===== src/rtl/mul4_eval_pkg.sv =====
// Shared constants, state encoding and bit-sliced helpers for the 2x2 multiplier
// fitness evaluator.
package mul4_eval_pkg;

  localparam int LANES      = 16;
  localparam int OUT_BITS   = 4;
  localparam int MATCH_BITS = LANES * OUT_BITS;

  typedef logic [2:0] state_t;
  localparam state_t ST_IDLE  = 3'd0;
  localparam state_t ST_DRIVE = 3'd1;
  localparam state_t ST_WAIT  = 3'd2;
  localparam state_t ST_SCORE = 3'd3;
  localparam state_t ST_DONE  = 3'd4;

  typedef struct packed {
    logic [15:0] a1;
    logic [15:0] a0;
    logic [15:0] b1;
    logic [15:0] b0;
  } stim_t;

  typedef struct packed {
    logic [15:0] y3;
    logic [15:0] y2;
    logic [15:0] y1;
    logic [15:0] y0;
  } prod_t;

  // Lane i carries a = i[3:2], b = i[1:0]: all 16 operand pairs in one vector set.
  localparam stim_t BASE_STIM = '{a1: 16'hFF00, a0: 16'hF0F0, b1: 16'hCCCC, b0: 16'hAAAA};

  function automatic prod_t golden_mul4(input logic [15:0] a1, input logic [15:0] a0,
                                        input logic [15:0] b1, input logic [15:0] b0);
    prod_t       p;
    logic [15:0] c1;
    p.y0 = a0 & b0;
    p.y1 = (a1 & b0) ^ (a0 & b1);
    c1   = a1 & b0 & a0 & b1;
    p.y2 = (a1 & b1) ^ c1;
    p.y3 = a1 & b1 & c1;
    return p;
  endfunction

  function automatic logic [15:0] rotl16(input logic [15:0] v, input logic [3:0] k);
    logic [31:0] d;
    d = {v, v} << k;
    return d[31:16];
  endfunction

  function automatic logic [15:0] rotr16(input logic [15:0] v, input logic [3:0] k);
    logic [31:0] d;
    d = {v, v} >> k;
    return d[15:0];
  endfunction

endpackage


===== src/rtl/mul4_popcount64.sv =====
// Combinational population count of the 64 per-bit match flags.
module mul4_popcount64
  import mul4_eval_pkg::*;
(
  input  logic [MATCH_BITS-1:0] vec,
  output logic [6:0]            count
);

  // NOTE: default assignment before the loop keeps this block purely combinational (no latch).
  // An X/Z flag fails the if-test, so unknown candidate bits count as mismatches.
  always_comb begin
    count = '0;
    for (int i = 0; i < MATCH_BITS; i++) begin
      if (vec[i]) count = count + 7'd1;
    end
  end

endmodule


===== src/rtl/mul4_fitness_evaluator.sv =====
// Drives rotated exhaustive stimulus into a 2x2 bit-sliced multiplier candidate and
// scores its outputs. Optional MUL4_EVAL_ERRMAP_EN adds the err_lanes base-lane error map.
module mul4_fitness_evaluator
  import mul4_eval_pkg::*;
#(
  parameter int ROUNDS   = 1,
  parameter int ROT_STEP = 4,
  parameter int CAND_LAT = 0,
  parameter int SCORE_W  = 16
) (
  input  logic               clk,
  input  logic               rst_n,
  input  logic               start,
  output logic               busy,
  output logic               done,
  output logic [15:0]        a1,
  output logic [15:0]        a0,
  output logic [15:0]        b1,
  output logic [15:0]        b0,
  input  logic [15:0]        y3,
  input  logic [15:0]        y2,
  input  logic [15:0]        y1,
  input  logic [15:0]        y0,
  output logic [SCORE_W-1:0] score,
  output logic               perfect
`ifdef MUL4_EVAL_ERRMAP_EN
  ,
  output logic [15:0]        err_lanes
`endif
);

  localparam int ROUND_W = (ROUNDS > 1) ? $clog2(ROUNDS) : 1;
  localparam int WAIT_W  = (CAND_LAT > 0) ? $clog2(CAND_LAT + 1) : 1;
  localparam logic [SCORE_W-1:0] FULL_SCORE = SCORE_W'(MATCH_BITS * ROUNDS);

  state_t                state_q;
  logic [ROUND_W-1:0]    round_q;
  logic [WAIT_W-1:0]     wait_q;
  logic [3:0]            rot_amt;
  prod_t                 expected;
  logic [MATCH_BITS-1:0] match;
  logic [6:0]            match_cnt;
  logic [SCORE_W:0]      sum_ext;
  logic [SCORE_W-1:0]    score_next;
  logic                  last_round;

  assign busy = (state_q != ST_IDLE);
  assign done = (state_q == ST_DONE);

  assign rot_amt  = 4'((int'(round_q) * ROT_STEP) % LANES);
  // Expectation follows the driven (rotated) vectors, so rotation never skews the score.
  assign expected = golden_mul4(a1, a0, b1, b0);
  assign match    = ~({y3, y2, y1, y0} ^ {expected.y3, expected.y2, expected.y1, expected.y0});

  mul4_popcount64 u_popcount (
    .vec  (match),
    .count(match_cnt)
  );

  assign sum_ext    = {1'b0, score} + {{(SCORE_W - 6){1'b0}}, match_cnt};
  assign score_next = sum_ext[SCORE_W] ? '1 : sum_ext[SCORE_W-1:0];
  assign last_round = (round_q == ROUND_W'(ROUNDS - 1));

  // NOTE: non-blocking assignments so every register samples pre-edge values.
  always_ff @(posedge clk) begin
    if (!rst_n) begin
      state_q <= ST_IDLE;
      round_q <= '0;
      wait_q  <= '0;
      score   <= '0;
      perfect <= 1'b0;
      a1      <= '0;
      a0      <= '0;
      b1      <= '0;
      b0      <= '0;
    end else begin
      case (state_q)
        ST_IDLE: begin
          if (start) begin
            score   <= '0;
            perfect <= 1'b0;
            round_q <= '0;
            state_q <= ST_DRIVE;
          end
        end
        ST_DRIVE: begin
          a1      <= rotl16(BASE_STIM.a1, rot_amt);
          a0      <= rotl16(BASE_STIM.a0, rot_amt);
          b1      <= rotl16(BASE_STIM.b1, rot_amt);
          b0      <= rotl16(BASE_STIM.b0, rot_amt);
          wait_q  <= WAIT_W'(CAND_LAT);
          state_q <= ST_WAIT;
        end
        ST_WAIT: begin
          if (wait_q == '0) state_q <= ST_SCORE;
          else              wait_q  <= wait_q - WAIT_W'(1);
        end
        ST_SCORE: begin
          score <= score_next;
          if (last_round) begin
            perfect <= (score_next == FULL_SCORE);
            state_q <= ST_DONE;
          end else begin
            round_q <= round_q + ROUND_W'(1);
            state_q <= ST_DRIVE;
          end
        end
        ST_DONE: begin
          a1      <= '0;
          a0      <= '0;
          b1      <= '0;
          b0      <= '0;
          state_q <= ST_IDLE;
        end
        default: state_q <= ST_IDLE;
      endcase
    end
  end

`ifdef MUL4_EVAL_ERRMAP_EN
  logic [LANES-1:0] lane_bad;

  assign lane_bad = ~(match[63:48] & match[47:32] & match[31:16] & match[15:0]);

  // Driven lane j holds base lane j-rot, so rotating right maps failures back to base lanes.
  always_ff @(posedge clk) begin
    if (!rst_n) begin
      err_lanes <= '0;
    end else if (state_q == ST_IDLE && start) begin
      err_lanes <= '0;
    end else if (state_q == ST_SCORE) begin
      err_lanes <= err_lanes | rotr16(lane_bad, rot_amt);
    end
  end
`endif

endmodule


===== config.mk =====
export PLATFORM = ihp-sg13g2
export DESIGN_NAME = mul4_fitness_evaluator
export DESIGN_NICKNAME = d
export VERILOG_FILES = /design/src/rtl/mul4_eval_pkg.sv /design/src/rtl/mul4_popcount64.sv /design/src/rtl/mul4_fitness_evaluator.sv
export SDC_FILE = /design/constraint.sdc
export NUM_CORES = 1
export LEC_CHECK = 0
export ABC_CLOCK_PERIOD_IN_PS = 9300
export BUFFER_PORTS_ARGS = -buffer_cell sg13g2_buf_2
export CAP_MARGIN = 30
export CORE_AREA = 18 18 211 214
export CTS_CLUSTER_SIZE = 6
export DETAILED_ROUTE_END_ITERATION = 10
export DIE_AREA = 0 0 229 232
export GPL_TIMING_DRIVEN = 0
export SYNTH_ARGS = -nofsm -noshare
export SYNTH_HDL_FRONTEND = slang
export SYNTH_HIERARCHICAL = 1
export SYNTH_SLANG_ARGS = --single-unit

===== constraint.sdc =====
create_clock -name clk -period 9.3 [get_ports clk]
set_input_delay 0.465 -clock clk [delete_from_list [all_inputs] [get_ports clk]]
set_output_delay 0.465 -clock clk [all_outputs]
set_load 0.005 [all_outputs]

# ---- Word-level counts from Yosys, hierarchy flattened
# Cells that the tools add are included.
dict set report word_totals {
  regBits 86
  wordCells 188
}
dict set report op_classes {
  n_addsub 66
  n_eq_ne 8
  shifts 4
  mux 82
  bitwise 11
  reduce_logical 8
}
# operator count
set op_table {}
lappend op_table {{7-bit two-way mux} 63}
lappend op_table {{7-bit by 1-bit adder with 7-bit output, second input constant} 62}
lappend op_table {{16-bit case mux with 2 select lines} 5}
lappend op_table {{32-bit by 3-bit << shifter with 32-bit output, first input constant} 4}
lappend op_table {{16-bit bitwise AND} 7}
lappend op_table {{64-bit NOT} 1}
lappend op_table {{64-bit XOR} 1}
lappend op_table {{16-bit two-way mux} 2}
lappend op_table {{16-bit XOR} 2}
lappend op_table {{16-bit by 7-bit adder with 17-bit output} 1}
lappend op_table {{16-bit by 7-bit equality test with 1-bit output, second input constant} 1}
lappend op_table {{3-bit case mux with 4 select lines} 1}
lappend op_table {{3-bit two-way mux} 3}
lappend op_table {{3-bit by 2-bit equality test with 1-bit output, second input constant} 2}
lappend op_table {{2-bit != test, second input constant} 3}
lappend op_table {{1-bit case mux with 2 select lines} 3}
lappend op_table {{2-bit nonzero test} 3}
lappend op_table {{1-bit two-way mux} 5}
lappend op_table {{2-bit AND reduction} 2}
lappend op_table {{3-bit by 1-bit equality test with 1-bit output, second input constant} 1}
lappend op_table {{3-bit equality test, second input constant} 1}
lappend op_table {{3-bit logical NOT} 1}
lappend op_table {{3-bit AND reduction} 1}
lappend op_table {{3-bit nonzero test} 1}
lappend op_table {{other kinds (3)} 3}

# ---- Logic depth before layout (Yosys ltp)
# Gate-level depths: netlist of run 1.
dict set report depth {
  word_depth 138
  mapped_depth 41
  mapped_depth_nobuf 33
}

# ---- Cells and area by module
# Netlist of run 1, hierarchy kept.
# module instances cells_per_inst area_per_inst_um2
set by_module_without_submodules {}
lappend by_module_without_submodules {mul4_popcount64 1 1165 11918.0}
lappend by_module_without_submodules {mul4_fitness_evaluator 1 341 3779.3}

# ---- Worst setup path after synthesis of run 1
# No wires, ideal clock.
dict set report synth_path {
  path_kind {flip-flop to flip-flop}
  startpoint {register a1[14]}
  endpoint {register score[11]}
  arrival_time_ns 6.685
  required_ns 9.177
  setup_slack_ns 2.492
  stages_incl_launch_ff 39
  path_cell_list {dfrbpq_1 -> buf_1 -> buf_1 -> xnor2_1 -> buf_4 -> xor2_1 -> xor2_1 -> mux2_1 -> nor4_1 -> nand4_1 -> buf_2 -> xnor2_1 -> xor2_1 -> xor2_1 -> xnor2_1 -> xor2_1 -> xnor2_1 -> buf_8 -> [3 not listed] -> xnor2_1 -> xnor2_1 -> xnor2_1 -> xor2_1 -> xnor2_1 -> xnor2_1 -> xor2_1 -> xor2_1 -> and2_2 -> o21ai_1 -> xnor2_1 -> nor2_1 -> a21oi_1 -> nand2b_2 -> nand4_1 -> nor3_2 -> mux2_1 -> nand3_1}
}
dict set report synth_via {
  elab_chain_cells 74
  elab_cells_between_ends 79
  cone_classes {34 x add/sub; 36 x mux; 9 x bitwise}
}
# element line_no
set synth_rtl {}
lappend synth_rtl {{from (decl)} mul4_fitness_evaluator.sv:16} ;# output logic [15:0] a1,
lappend synth_rtl {{from (signal assigned)} mul4_fitness_evaluator.sv:87} ;# a1 <= rotl16(BASE_STIM.a1, rot_amt);
lappend synth_rtl {{16-bit bitwise AND} {mul4_eval_pkg.sv:38, mul4_eval_pkg.sv:39}}
lappend synth_rtl {{16-bit XOR} mul4_eval_pkg.sv:38} ;# p.y1 = (a1 & b0) ^ (a0 & b1);
lappend synth_rtl {{64-bit XOR (*)} mul4_fitness_evaluator.sv:53} ;# assign match = ~({y3, y2, y1, y0} ^ {expected.y3, expected.y2, expected.y1, expected.y0});
lappend synth_rtl {{64-bit NOT (*)} mul4_fitness_evaluator.sv:53}
lappend synth_rtl {{7-bit two-way mux} mul4_popcount64.sv:14} ;# if (vec[i]) count = count + 7'd1;
lappend synth_rtl {{7-bit by 1-bit adder with 7-bit output} mul4_popcount64.sv:14}
lappend synth_rtl {{7-bit two-way mux} mul4_popcount64.sv:14}
lappend synth_rtl {{7-bit by 1-bit adder with 7-bit output} mul4_popcount64.sv:14}
lappend synth_rtl {{[59 not listed]} -}
lappend synth_rtl {{7-bit by 1-bit adder with 7-bit output} mul4_popcount64.sv:14}
lappend synth_rtl {{7-bit two-way mux (*)} mul4_popcount64.sv:14}
lappend synth_rtl {{7-bit by 1-bit adder with 7-bit output} mul4_popcount64.sv:14}
lappend synth_rtl {{7-bit two-way mux (*)} mul4_popcount64.sv:14}
lappend synth_rtl {{net match_cnt[4]} mul4_fitness_evaluator.sv:42} ;# logic [6:0] match_cnt;
lappend synth_rtl {{16-bit by 7-bit adder with 17-bit output (*)} mul4_fitness_evaluator.sv:60} ;# assign sum_ext = {1'b0, score} + {{(SCORE_W - 6){1'b0}}, match_cnt};
lappend synth_rtl {{16-bit two-way mux (*)} mul4_fitness_evaluator.sv:61} ;# assign score_next = sum_ext[SCORE_W] ? '1 : sum_ext[SCORE_W-1:0];
lappend synth_rtl {{16-bit case mux with 2 select lines (*)} mul4_fitness_evaluator.sv:77} ;# case (state_q)
lappend synth_rtl {{to (signal assigned)} mul4_fitness_evaluator.sv:99} ;# score <= score_next;
lappend synth_rtl {{to (decl)} mul4_fitness_evaluator.sv:24} ;# output logic [SCORE_W-1:0] score,
# The timed path passes the listed nets; every way through them passes the cells marked *.
# A chain may end at the register's enable or synchronous reset.

# ---- Worst setup path after layout of run 1
dict set report layout_path {
  startpoint {register a1[14]}
  endpoint {register perfect}
}
dict set report layout_via {
  elab_chain_cells 76
  elab_cells_between_ends 81
  cone_classes {34 x add/sub; 1 x eq/ne; 37 x mux; 9 x bitwise}
}
# element line_no
set layout_rtl {}
lappend layout_rtl {{16-bit bitwise AND} {mul4_eval_pkg.sv:38, mul4_eval_pkg.sv:39}}
lappend layout_rtl {{16-bit XOR} mul4_eval_pkg.sv:38}
lappend layout_rtl {{64-bit XOR (*)} mul4_fitness_evaluator.sv:53}
lappend layout_rtl {{64-bit NOT (*)} mul4_fitness_evaluator.sv:53}
lappend layout_rtl {{7-bit two-way mux} mul4_popcount64.sv:14}
lappend layout_rtl {{7-bit by 1-bit adder with 7-bit output} mul4_popcount64.sv:14}
lappend layout_rtl {{7-bit two-way mux} mul4_popcount64.sv:14}
lappend layout_rtl {{7-bit by 1-bit adder with 7-bit output} mul4_popcount64.sv:14}
lappend layout_rtl {{[61 not listed]} -}
lappend layout_rtl {{7-bit by 1-bit adder with 7-bit output} mul4_popcount64.sv:14}
lappend layout_rtl {{7-bit two-way mux (*)} mul4_popcount64.sv:14}
lappend layout_rtl {{net match_cnt[5]} mul4_fitness_evaluator.sv:42}
lappend layout_rtl {{16-bit by 7-bit adder with 17-bit output (*)} mul4_fitness_evaluator.sv:60}
lappend layout_rtl {{16-bit two-way mux (*)} mul4_fitness_evaluator.sv:61}
lappend layout_rtl {{16-bit by 7-bit equality test with 1-bit output (*)} mul4_fitness_evaluator.sv:101} ;# perfect <= (score_next == FULL_SCORE);
lappend layout_rtl {{1-bit two-way mux (*)} mul4_fitness_evaluator.sv:100} ;# if (last_round) begin
lappend layout_rtl {{1-bit case mux with 2 select lines (*)} mul4_fitness_evaluator.sv:77}
lappend layout_rtl {{to (signal assigned)} mul4_fitness_evaluator.sv:101}
lappend layout_rtl {{to (decl)} mul4_fitness_evaluator.sv:25} ;# output logic perfect
# The timed path passes the listed nets; every way through them passes the cells marked *. The select of a mux whose other input is x is not followed.

==> metrics list, run 1 <==
- The largest individual stage delay along the critical path comes from the cell nand4_1.
* CTS max path bufs: 2
- The count of nets left with antenna violations once routing finished came out at 0.
- GR Overflow Total: 0
- Setup violations remaining at the end of the flow were counted as 0.
- After detailed routing, the Metal4 layer carries 994 um of wire.
* Num Clock Sinks: 21
* Clock-pin slew of the registers on the worst-case setup and hold paths: 0.03 ns
- The flow inserted 0 tap cells.
- Synth area leader: xnor2_1
- Path type of the worst min-delay path: reg -> reg
- Total die area: 53,130 um2
- The initialized floorplan defines 51 standard-cell rows.
- Total number of nets in the final design: 1,828
- # diodes: 0
* Launching element type of the critical path: register
* Placer Congestion: 0.5014
- Buffer type at the clock tree root: buf_8
* # IOs: 150
- WL/cell: 19.80 um
- The netlist uses 45 different library cells.
- Across all register-to-register paths, the minimum setup slack is 0.86 ns.
- The area growth from synthesis to layout is 13.78%.
- Number of violations of the max-capacitance limit: 0
- The number of global-route vias before repair came to 9,996.
* DRC: 0
- Rel. slew slack: 84.02%
- In the synthesized netlist, mux cells make up 5.086% of the area.
- Counting the buffers created by CTS gives 5.
- Final WS setup: 0.8614 ns
- Global-route usage over all layers: 8.468%
- Final Hold Fails: 0
- Critical path data arrival time: 8.46 ns
- Area fraction in and, or, nand and nor cells after synthesis: 38.55%
- Setup repair after global routing missed its margin: no
- STA classifies the critical path endpoint as a register.
- After synthesis, the largest area contributor takes up 12.39% of total cell area.
- Final core occ: 48.13%
- Number of standard cells after synthesis: 1,506
- Hold repair after CTS inserted 0 buffers.
* Metal3 routed WL: 14,140 um
- The first global-routing pass estimated 57,630 um of wire.
* XOR/XNOR share of the synthesized area: 17.48%
- Number of H-tree branching levels: 2
- The mapped netlist covers 15,700 um2.
- By area the synthesized netlist is led by xnor2_1, o21ai_1, buf_1.
- Detailed Route Iter0 Violations: 591
- Entering global routing, the biggest net connects 9 pins.
- The count of pins over their slew limit came to 0.
* Top_reg_cell synth: dfrbpq_1
* Length of the first detailed-routing pass in iterations: 5
* X dimension of the die: 229 um
* TritonCTS clock tree: built
- Critical path's largest stage delay: 0.35 ns
- Area of all sequential standard cells: 1029 um2
* Register bit total from synthesis: 21
- Across all hold checks on the routed design, the worst slack comes to 0.2813 ns.
* Result of the run: finished, final reports clean
* Final period util: 90.74%
- Core outline area: 37,110 um2
* Total negative slack for setup checks: 0 ns
* Number of warnings issued by yosys: 4
- Highest achievable clock rate: 118.5 MHz
* Post-layout min period: 8.439 ns
- The initial antenna violation count was 0.
* Final WL: 34,880 um
* IO buf count: 117
- For this configuration, the core starts out at a cell density of 42.31%.
- The die is 232 um tall.
- Via density per instance: 5.816
- Detailed placement ended at an HPWL of 29,420 um.
* Final worst clock skew: 0.003197 ns
- Fill cells in the final layout number 2,353.
- Clock latency of the later-clocked register in the worst-skew pair: 0.14 ns
- Along the worst path, the maximum fanout reaches 8.
- Max-fanout violation count: 0
- STA puts the critical path data required time at 9.32 ns.
- OpenSTA, run right after detailed placement, puts the worst setup slack at 0.2775 ns.
- Transition time of the tightest slew-check pin: 0.4007 ns
- The multi-input combinational cells in the finished layout cover a total of 12,680 um2.
- Share of cells above drive strength 1: 8.797%
* Main combinational cell family by area after synthesis: simple AND/OR/NAND/NOR gates
- The synthesized netlist devotes 19.56% of its cell area to compound gates.
- In the final routing, the length of wire on Metal2 measures 19,720 um.
- Of the synthesized area, sequential elements account for 6.554%.
- Category of the most critical setup path: reg -> reg
- Number of vias after detailed routing: 10,250
- Dividing the synthesized area by the synthesized cell count gives 10.42 um2.
-- cell usage in the layout, fill, tap and decap left out, types with 9 or more instances in the layout --
| cell | count |
|---|---|
| nand3b_1 | 13 |
| a221oi_1 | 23 |
| o21ai_1 | 135 |
| nand2b_1 | 43 |
| a21o_1 | 31 |
| and3_1 | 14 |
| nor4_1 | 32 |
| or2_1 | 27 |
| dfrbpq_1 | 21 |
| xor2_1 | 55 |
| buf_1 | 242 |
| nand4_1 | 51 |
| tielo | 32 |
| and2_1 | 69 |
| nor2_1 | 137 |
| and4_1 | 16 |
| a21oi_1 | 91 |
| mux2_1 | 44 |
| xnor2_1 | 134 |
| nand3_1 | 52 |
| buf_2 | 123 |
| a22oi_1 | 23 |
| buf_8 | 9 |
| nor3_1 | 57 |
| nand2_1 | 111 |
| nor2b_1 | 18 |
| tiehi | 21 |
| inv_1 | 100 |
-- synthesized netlist by cell type (18+ instances only) --
master,n
xor2_1,55
xnor2_1,134
dfrbpq_1,21
a22oi_1,23
nand3_1,52
a21o_1,31
nand4_1,51
or2_1,27
a21oi_1,91
nor2_1,137
inv_1,97
nor3_1,57
o21ai_1,135
mux2_1,44
a221oi_1,23
buf_1,165
and2_1,69
nor4_1,33
nand2b_1,43
nand2_1,111
nor2b_1,18
-- layout make-up --
type / count / area share, %
plain buffers: 178 / 8.045
flip-flops and latches: 21 / 5.760
inverters: 99 / 3.098
clock inverters: 3 / 0.09143
repair buffers: 197 / 9.224
clock buffers: 5 / 0.6603
multi-input cells: 1206 / 70.97
tie cells: 53 / 2.154
-- routing by layer --
layer | vias up | GRT usage, % | part of all wire (%)
Metal5 | - | 0 | 0.066
Metal1 | 5536 | - | -
Metal2 | 4478 | 22.44 | 57
Metal3 | 228 | 12.38 | 41
Metal4 | 5 | 0.008074 | 2.8
-- final timing paths --
kind,end,from,depth (start not counted)
worst min register to register,perfect$_SDFFE_PN0P_,perfect$_SDFFE_PN0P_,2
worst max register to register,perfect$_SDFFE_PN0P_,a1[14]$_SDFFE_PN0P_,43
worst min-delay path,perfect$_SDFFE_PN0P_,perfect$_SDFFE_PN0P_,2
worst max-delay path,perfect$_SDFFE_PN0P_,a1[14]$_SDFFE_PN0P_,43
-- through the flow --
step | instance area [um2] | std cells
after floorplan | 16070 | 1557
after global placement | 17130 | 1674
after detailed placement | 17650 | 1746
after CTS | 17790 | 1754
after global routing | 17860 | 1762
final | 17860 | 1762
-- logic make-up after synthesis --
family,Yosys count
and+or+nand+nor,667
muxes,44
DFF,21
AOI/OAI and AO/OA,306
other,2
xor gates and xnor gates,189
buffers and inverters,277
-- critical path: cells and delay by family (launching register included) --
kind / cells / cell delay [ns]
muxes: 3 / 0.69
xor gates and xnor gates: 16 / 3.61
buffers and inverters: 10 / 1.73
DFF: 1 / 0.21
AOI/OAI and AO/OA: 4 / 0.55
and+or+nand+nor: 10 / 1.55
-- repair_timing --
| action | CTS | global route |
|---|---|---|
| resized for setup | 0 | 2 |
| setup endpoints to repair | 0 | 17 |
| setup buffers | 0 | 8 |
-- flip-flops by register name (all words and copies together) (netlist names) --
register  flops
score        16
state_q       3
a1            1
perfect       1
Power of run 1 is not shown: default switching activity piles up to over one toggle a cycle in this logic, so the estimate is an artifact.
==> run 2, diff against run 1 <==
--- a/config.mk
+++ b/config.mk
@@ -8,10 +8,10 @@
 export ABC_CLOCK_PERIOD_IN_PS = 9300
 export BUFFER_PORTS_ARGS = -buffer_cell sg13g2_buf_2
 export CAP_MARGIN = 30
-export CORE_AREA = 18 18 211 214
+export CORE_AREA = 17 17 210 213
 export CTS_CLUSTER_SIZE = 6
 export DETAILED_ROUTE_END_ITERATION = 10
-export DIE_AREA = 0 0 229 232
+export DIE_AREA = 0 0 227 230
 export GPL_TIMING_DRIVEN = 0
 export SYNTH_ARGS = -nofsm -noshare
 export SYNTH_HDL_FRONTEND = slang
==> run 2 against run 1 <==
Compared with the run above:
- hold slack better by 0.0068 ns
- routed wire length is 1.2% higher
- die area down 1.7%
- design area grew 0.30%
- critical path depth up 1
- register-to-register slack about the same
- fmax is 0.11% higher
- sequential cell count stayed put
- sequential share of layout area is essentially flat
- first-iteration DRC count is 2.5% lower
- via count is essentially flat
- highest routed layer unchanged
==> metrics list, run 2 (same netlist as run 1, synthesis figures left out) <==
- Result of the run: finished, final reports clean (unchanged).
* Number of violations of the max-capacitance limit: 0 (unchanged)
- The horizontal extent of the die is 227 um (was 229 um).
- Global-route usage over all layers: 8.684% (was 8.468%)
- The largest register by flop count is score (unchanged).
- Registers with the most flip-flops: score x16, state_q x3 (unchanged)
- Metal4 usage in global routing: 0.1104% (was 0.008074%)
- Final period util: 90.63% (was 90.74%)
- Grt peak-use layer: Metal2 (unchanged)
* Total negative slack for setup checks: 0 ns (unchanged)
- The routed length per placed instance was 19.96 um (was 19.80 um).
* Final Hold Fails: 0 (unchanged)
* CTS max path bufs: 2 (unchanged)
- # IOs: 150 (unchanged)
- Number of filler cells placed in the layout: 2,450 (was 2,353)
- Metal2 demand-to-capacity share in global routing: 23.56% (was 22.44%)
- Total number of nets in the final design: 1,834 (was 1,828)
- The post-placement setup slack is 0.07393 ns (was 0.2775 ns).
* DRC: 0 (unchanged)
* Metal3 GRT Util: 12.38% (about the same)
- The area of the placeable core came to 37,110 um2 (unchanged).
- The number of placement rows came to 51 (unchanged).
- The clock net sink count was 21 (unchanged).
- Vias in the first global route: 9,877 (was 9,996)
* DPL Wire Length: 29,640 um (was 29,420 um)
- Clock-pin slew of the registers on the worst-case setup and hold paths: 0.03 ns (about the same)
- Category of the most critical setup path: reg -> reg (unchanged)
* Antenna violations before repair: 0 (unchanged)
* Share of cells above drive strength 1: 8.937% (was 8.797%)
- Number of flip-flops under the largest register name: 16 (unchanged)
- The slack of the critical path was 0.8710 ns (was 0.8614 ns).
- Path type of the worst min-delay path: reg -> reg (unchanged)
* Setup repair after global routing missed its margin: no (unchanged)
- The max-slew headroom at the worst pin came to 83.75% (was 84.02%).
- Hold bufs inserted after CTS: 0 (unchanged)
- Endpoint kind of the worst setup timing path: register (unchanged)
- Detailed Route Iter0 Violations: 576 (was 591)
- The largest net degree at the start of global routing came to 9 (unchanged).
* Hold Crit Depth: 2 (unchanged)
* Number of slew-limit violations in the final report: 0 (unchanged)
* Max-fanout violation count: 0 (unchanged)
- The worst-margin pin slew was 0.4075 ns (was 0.4007 ns).
* Peak fanout along the critical path: 8 (unchanged)
* Total die area: 52,210 um2 (was 53,130 um2)
- GR Overflow Total: 0 (unchanged)
- The area of the multi-input gates came to 12,680 um2 (unchanged).
* Placer Congestion: 0.5045 (was 0.5014)
- TritonCTS clock tree: built (unchanged)
* Critical path data arrival time: 8.44 ns (was 8.46 ns)
- The area taken by flip-flops and latches is 1029 um2 (unchanged).
- The wire length of the first global-routing pass was 57,540 um (was 57,630 um).
* Final worst clock skew: 0.002259 ns (was 0.003197 ns)
* Path depth of the worst reg2reg path: 44 (was 43)
- The total CTS buffers came to 5 (unchanged).
* Post-layout min period: 8.429 ns (was 8.439 ns)
- Starting utilization of the core area: 42.31% (unchanged)
- The required arrival time at the worst endpoint is 9.31 ns (was 9.32 ns).
- The count of TritonRoute iterations in the first routing pass was 5 (unchanged).
- The total vias in the final route was 10,250 (about the same).
- Die span in y: 230 um (was 232 um)
* Highest achievable clock rate: 118.6 MHz (was 118.5 MHz)
- The number of tap cells inserted was 0 (unchanged).
- The latest clock arrival within the worst-skew pair is 0.14 ns (about the same).
* Via density per instance: 5.799 (was 5.816)
- Commonest cells after routing, fill and taps aside: buf_1, nor2_1, o21ai_1 (unchanged)
- Crit-path slowest cell: xor2_1 (was nand4_1)
- The library cell used as clock root buffer was buf_8 (unchanged).
- Number of failing setup endpoints in the final timing report: 0 (unchanged)
* Final WL: 35,290 um (was 34,880 um)
- The H-tree depth came to 2 (unchanged).
* Cell repeated most along the worst path: xnor2_1
* Area added between synthesis and finish: 14.12% (was 13.78%)
- The most common library cell in the layout ignoring fill and taps is buf_1 (unchanged).
- Critical path's largest stage delay: 0.31 ns (was 0.35 ns)
- The kind of start point of the critical path is a register (unchanged).
- The count of input and output buffers came to 117 (unchanged).
- # diodes: 0 (unchanged)
- Final ANT Viol Nets: 0 (unchanged)
==> run 2: cell types whose count changed in the layout (fill, tap and decap cells not counted), sizes merged <==
cell  before  now
buf      380  386
==> run 2: what timing repair did <==
| item | CTS | global route |
|---|---|---|
| setup buffers | 0 | 13 |
| resized for setup | 0 | 2 |
| endpoints found under the setup margin | 0 | 17 |
==> run 2: layout make-up <==
type                            instances  area share (%)
Clock buffer                            5          0.6583
Timing Repair Buffer                  203           9.500
Buffer                                178           8.021
Multi-Input combinational cell       1206           70.75
Tie cell                               53           2.147
Sequential cell                        21           5.742
Clock inverter                          3         0.09115
Inverter                               99           3.089
==> run 2: worst paths after layout <==
| path | from | to | slack (ns) |
|---|---|---|---|
| setup reg to reg | a1[14]$_SDFFE_PN0P_ | perfect$_SDFFE_PN0P_ | 0.87 |
| hold reg to reg | perfect$_SDFFE_PN0P_ | perfect$_SDFFE_PN0P_ | 0.29 |
| hold / removal | perfect$_SDFFE_PN0P_ | perfect$_SDFFE_PN0P_ | 0.29 |
| setup / recovery | a1[14]$_SDFFE_PN0P_ | perfect$_SDFFE_PN0P_ | 0.87 |
==> run 2: worst max-delay path, delay by kind of cell, from the launching register on <==
kind,cells,cell delay [ns]
compound gates,4,0.48
xor+xnor,17,3.75
buf+inv,11,1.90
flops,1,0.18
mux,3,0.69
simple gates,9,1.29
==> run 2: per-layer routing <==
metal / up-vias / routed length, um
Metal5: - / 29
Metal4: 4 / 852
Metal3: 195 / 14230
Metal2: 4502 / 20180
Metal1: 5552 / -
==> run 2: metrics by stage <==
stage	std cells	util (%)	area (um2)	hold WS, ns
finish	1768	48.28	17920	0.2882
detailed placement	1747	47.59	17660	0.2886
global placement	1674	46.16	17130	0.2757
global route	1768	48.28	17920	0.3126
CTS	1755	47.95	17790	0.2971
floorplan	1557	-	16070	0.2700
Power of run 2 is left out for the same reason.
==> run 3, diff against run 2 <==
--- a/config.mk
+++ b/config.mk
@@ -5,13 +5,13 @@
 export SDC_FILE = /design/constraint.sdc
 export NUM_CORES = 1
 export LEC_CHECK = 0
-export ABC_CLOCK_PERIOD_IN_PS = 9300
+export ABC_CLOCK_PERIOD_IN_PS = 9900
 export BUFFER_PORTS_ARGS = -buffer_cell sg13g2_buf_2
 export CAP_MARGIN = 30
-export CORE_AREA = 17 17 210 213
+export CORE_AREA = 17 17 209 250
 export CTS_CLUSTER_SIZE = 6
 export DETAILED_ROUTE_END_ITERATION = 10
-export DIE_AREA = 0 0 227 230
+export DIE_AREA = 0 0 226 267
 export GPL_TIMING_DRIVEN = 0
 export SYNTH_ARGS = -nofsm -noshare
 export SYNTH_HDL_FRONTEND = slang
==> constraint.sdc (replaced) <==
create_clock -name clk -period 9.9 [get_ports clk]
set_input_delay 0.495 -clock clk [delete_from_list [all_inputs] [get_ports clk]]
set_output_delay 0.495 -clock clk [all_outputs]
set_load 0.005 [all_outputs]
==> run 3 against run 2 <==
Compared with the run above:
- global-route usage down 0.97 points
- hold slack worse by 0.0018 ns
- count of clock-buffer cells in the layout unchanged
- register-to-register slack better by 0.33 ns
- critical path depth unchanged
- design area down 0.59%
- clock skew up 0.00051 ns
- fmax down 3.1%
- via count up 2.4%
- routed wire length up 2.5%
- core utilization down 8.0 points
- die area up 16%
- largest cell class unchanged
==> metrics list, run 3 (same netlist as run 1, synthesis figures left out) <==
- The hold path depth came to 2 (unchanged).
- Post-layout min period: 8.700 ns (was 8.429 ns)
- The half-perimeter wire length after placement came to 30,480 um (was 29,640 um).
* Detailed Route Iter0 Violations: 946 (was 576)
- Total negative slack for setup checks: 0 ns (unchanged)
* Final Hold Fails: 0 (unchanged)
- TritonCTS clock tree: built (unchanged)
- The number of cell instances on the worst register-to-register path was 44 (unchanged).
- Max-fanout violation count: 0 (unchanged)
* Setup repair after global routing missed its margin: no (unchanged)
* Placer Congestion: 0.4830 (was 0.5045)
* Length of the first detailed-routing pass in iterations: 5 (unchanged)
- # diodes: 0 (unchanged)
- The clock-pin slew on the worst setup and hold paths is 0.03 ns (about the same).
* Required time reported for the critical path endpoint: 9.91 ns (was 9.31 ns)
* Area of all sequential standard cells: 1029 um2 (unchanged)
- CTS max path bufs: 2 (unchanged)
- The initial antenna violation count was 0 (unchanged).
* GR Overflow Total: 0 (unchanged)
* Area of the multi-input gates: 12,660 um2 (was 12,680 um2)
- Global-route wire length before repair: 59,640 um (was 57,540 um)
* Vias in the first global route: 9,982 (was 9,877)
- The number of setup violations in the final report was 0 (unchanged).
* Endpoint of the worst-slack reg-to-reg timing path: score[9]$_SDFFE_PN0P_ (was perfect$_SDFFE_PN0P_)
* Num Clock Sinks: 21 (unchanged)
- The H-tree depth came to 2 (unchanged).
* Pin count of the biggest net entering global routing: 9 (unchanged)
- Final ANT Viol Nets: 0 (unchanged)
- Buffer type at the clock tree root: buf_8 (unchanged)
* Detail Route Metal4 WL: 1392 um (was 852 um)
* Via density per instance: 5.976 (was 5.799)
- The die area was 60,340 um2 (was 52,210 um2).
- The ratio of final minimum period to clock period came to 87.87% (was 90.63%).
- Registers with the most flip-flops: score x16, state_q x3 (unchanged).
- The routed length per placed instance is 20.58 um (was 19.96 um).
- Critical path data arrival time: 8.71 ns (was 8.44 ns)
- The startpoint of the most critical setup path is a1[14]$_SDFFE_PN0P_ (unchanged).
- The kind of start point of the critical path is a register (unchanged).
- Cell repeated most along the worst path: buf_1 (was xnor2_1)
* Total CTS buffers: 5 (unchanged)
- Crit-path slowest cell: nor4_1 (was xor2_1)
- Number of violations of the max-capacitance limit: 0 (unchanged)
- The latest clock arrival within the worst-skew pair is 0.14 ns (about the same).
* Endpoint kind of the worst setup timing path: register (unchanged)
- Path type of the worst min-delay path: reg -> reg (unchanged)
* Number of filler cells placed in the layout: 3,045 (was 2,450)
* Global-route usage over all layers: 7.711% (was 8.684%)
* Launch instance of the worst min-delay path: perfect$_SDFFE_PN0P_ (unchanged)
- Biggest register: score (unchanged)
- X dimension of the die: 226 um (was 227 um)
* Category of the most critical setup path: reg -> reg (unchanged)
- The routed wire length on Metal3 is 13,990 um (was 14,230 um).
* Transition time of the tightest slew-check pin: 0.4502 ns (was 0.4075 ns)
- DRC: 0 (unchanged)
* Total number of nets in the final design: 1,823 (was 1,834)
- Number of well-tap cells placed: 0 (unchanged)
- # IOs: 150 (unchanged)
- Core outline area: 44,160 um2 (was 37,110 um2)
- Area added between synthesis and finish: 13.45% (was 14.12%)
- The total vias in the final route is 10,500 (was 10,250).
* Commonest non-fill, non-tap cell in the layout: buf_1 (unchanged)
- Number of flip-flops under the largest register name: 16 (unchanged)
- Resized cells post-CTS: 0 (unchanged)
- The total wirelength of the detailed-routed design is 36,160 um (was 35,290 um).
- Starting utilization of the core area: 35.55% (was 42.31%)
* IO buf count: 117 (unchanged)
- The count of pins over their slew limit came to 0 (unchanged).
- The origin of the critical flop-to-flop path is a1[14]$_SDFFE_PN0P_ (unchanged).
- The proportion of layout cells with a drive suffix above 1 is 8.651% (was 8.937%).
- Highest achievable clock rate: 114.9 MHz (was 118.6 MHz)
- The number of placement rows is 61 (was 51).
- Metal2 wire length: 20,760 um (was 20,180 um)
- Result of the run: finished, final reports clean (unchanged).
- Rel. slew slack: 82.05% (was 83.75%)
- Die span in y: 267 um (was 230 um)
- The register-to-register setup slack was 1.20 ns (was 0.87 ns).
- Commonest cells after routing, fill and taps aside: buf_1, nor2_1, o21ai_1 (unchanged)
- Worst Hold Path EP: perfect$_SDFFE_PN0P_ (unchanged)
- The highest net fanout along the worst path came to 8 (unchanged).
- Final worst clock skew: 0.002773 ns (was 0.002259 ns)
- Critical path's largest stage delay: 0.42 ns (was 0.31 ns)
run 3: cell count changes in the layout (fill, tap and decap cells not counted):
cell	previous run	this run
buf_1	245	239
buf_2	125	121
buf_4	6	5
nor4_1	32	33
nor4_2	2	1
run 3: worst max path at each step:
stage                             endpoint  cells after the start
floorplan           score[11]$_SDFFE_PN0P_                     38
global route         score[3]$_SDFFE_PN0P_                     44
global placement      perfect$_SDFFE_PN0P_                     37
detailed placement   score[1]$_SDFFE_PN0P_                     42
CTS                  score[1]$_SDFFE_PN0P_                     42
finish               score[9]$_SDFFE_PN0P_                     44
run 3: cell type report:
cell class	count	share of cell area (%)
repair buffers	192	9.026
flip-flops and latches	21	5.776
plain buffers	178	8.068
clock buffers	5	0.6622
multi-input cells	1206	71.11
clock inverters	3	0.09169
tie cells	53	2.160
inverters	99	3.107
run 3: stage by stage:
step                      instance area, um2  hold WS [ns]  util [%]  setup slack (ns)  cells
after CTS                              17790        0.2880     40.28            0.7540   1754
after global routing                   17810        0.3250     40.33           0.05500   1757
after floorplan                        16070        0.2700         -             3.092   1557
final                                  17810        0.2863     40.33             1.200   1757
after global placement                 17130        0.2756     38.79             1.066   1674
after detailed placement               17650        0.2801     39.97            0.8028   1746
run 3: worst max-delay path: cells and delay by family, from the launching register on:
family / cells / cell delay [ns]
AOI/OAI and AO/OA: 9 / 0.97
buffers and inverters: 11 / 2.13
DFF: 1 / 0.21
xor gates and xnor gates: 10 / 2.43
and+or+nand+nor: 14 / 2.80
run 3: what timing repair did:
item | CTS | global route
setup buffers | 0 | 3
setup endpoints to repair | 0 | 14
hold endpoints to repair | 0 | 0
hold buffers | 0 | 0
run 3: per-layer routing:
| layer | share of wire, % | global-route usage, % | up-vias |
|---|---|---|---|
| Metal1 | - | - | 5543 |
| Metal2 | 57 | 21.42 | 4665 |
| Metal3 | 39 | 10.49 | 288 |
| Metal4 | 3.8 | 0.09284 | 4 |
| Metal5 | 0.044 | 0 | - |
Power of run 3 is left out for the same reason.
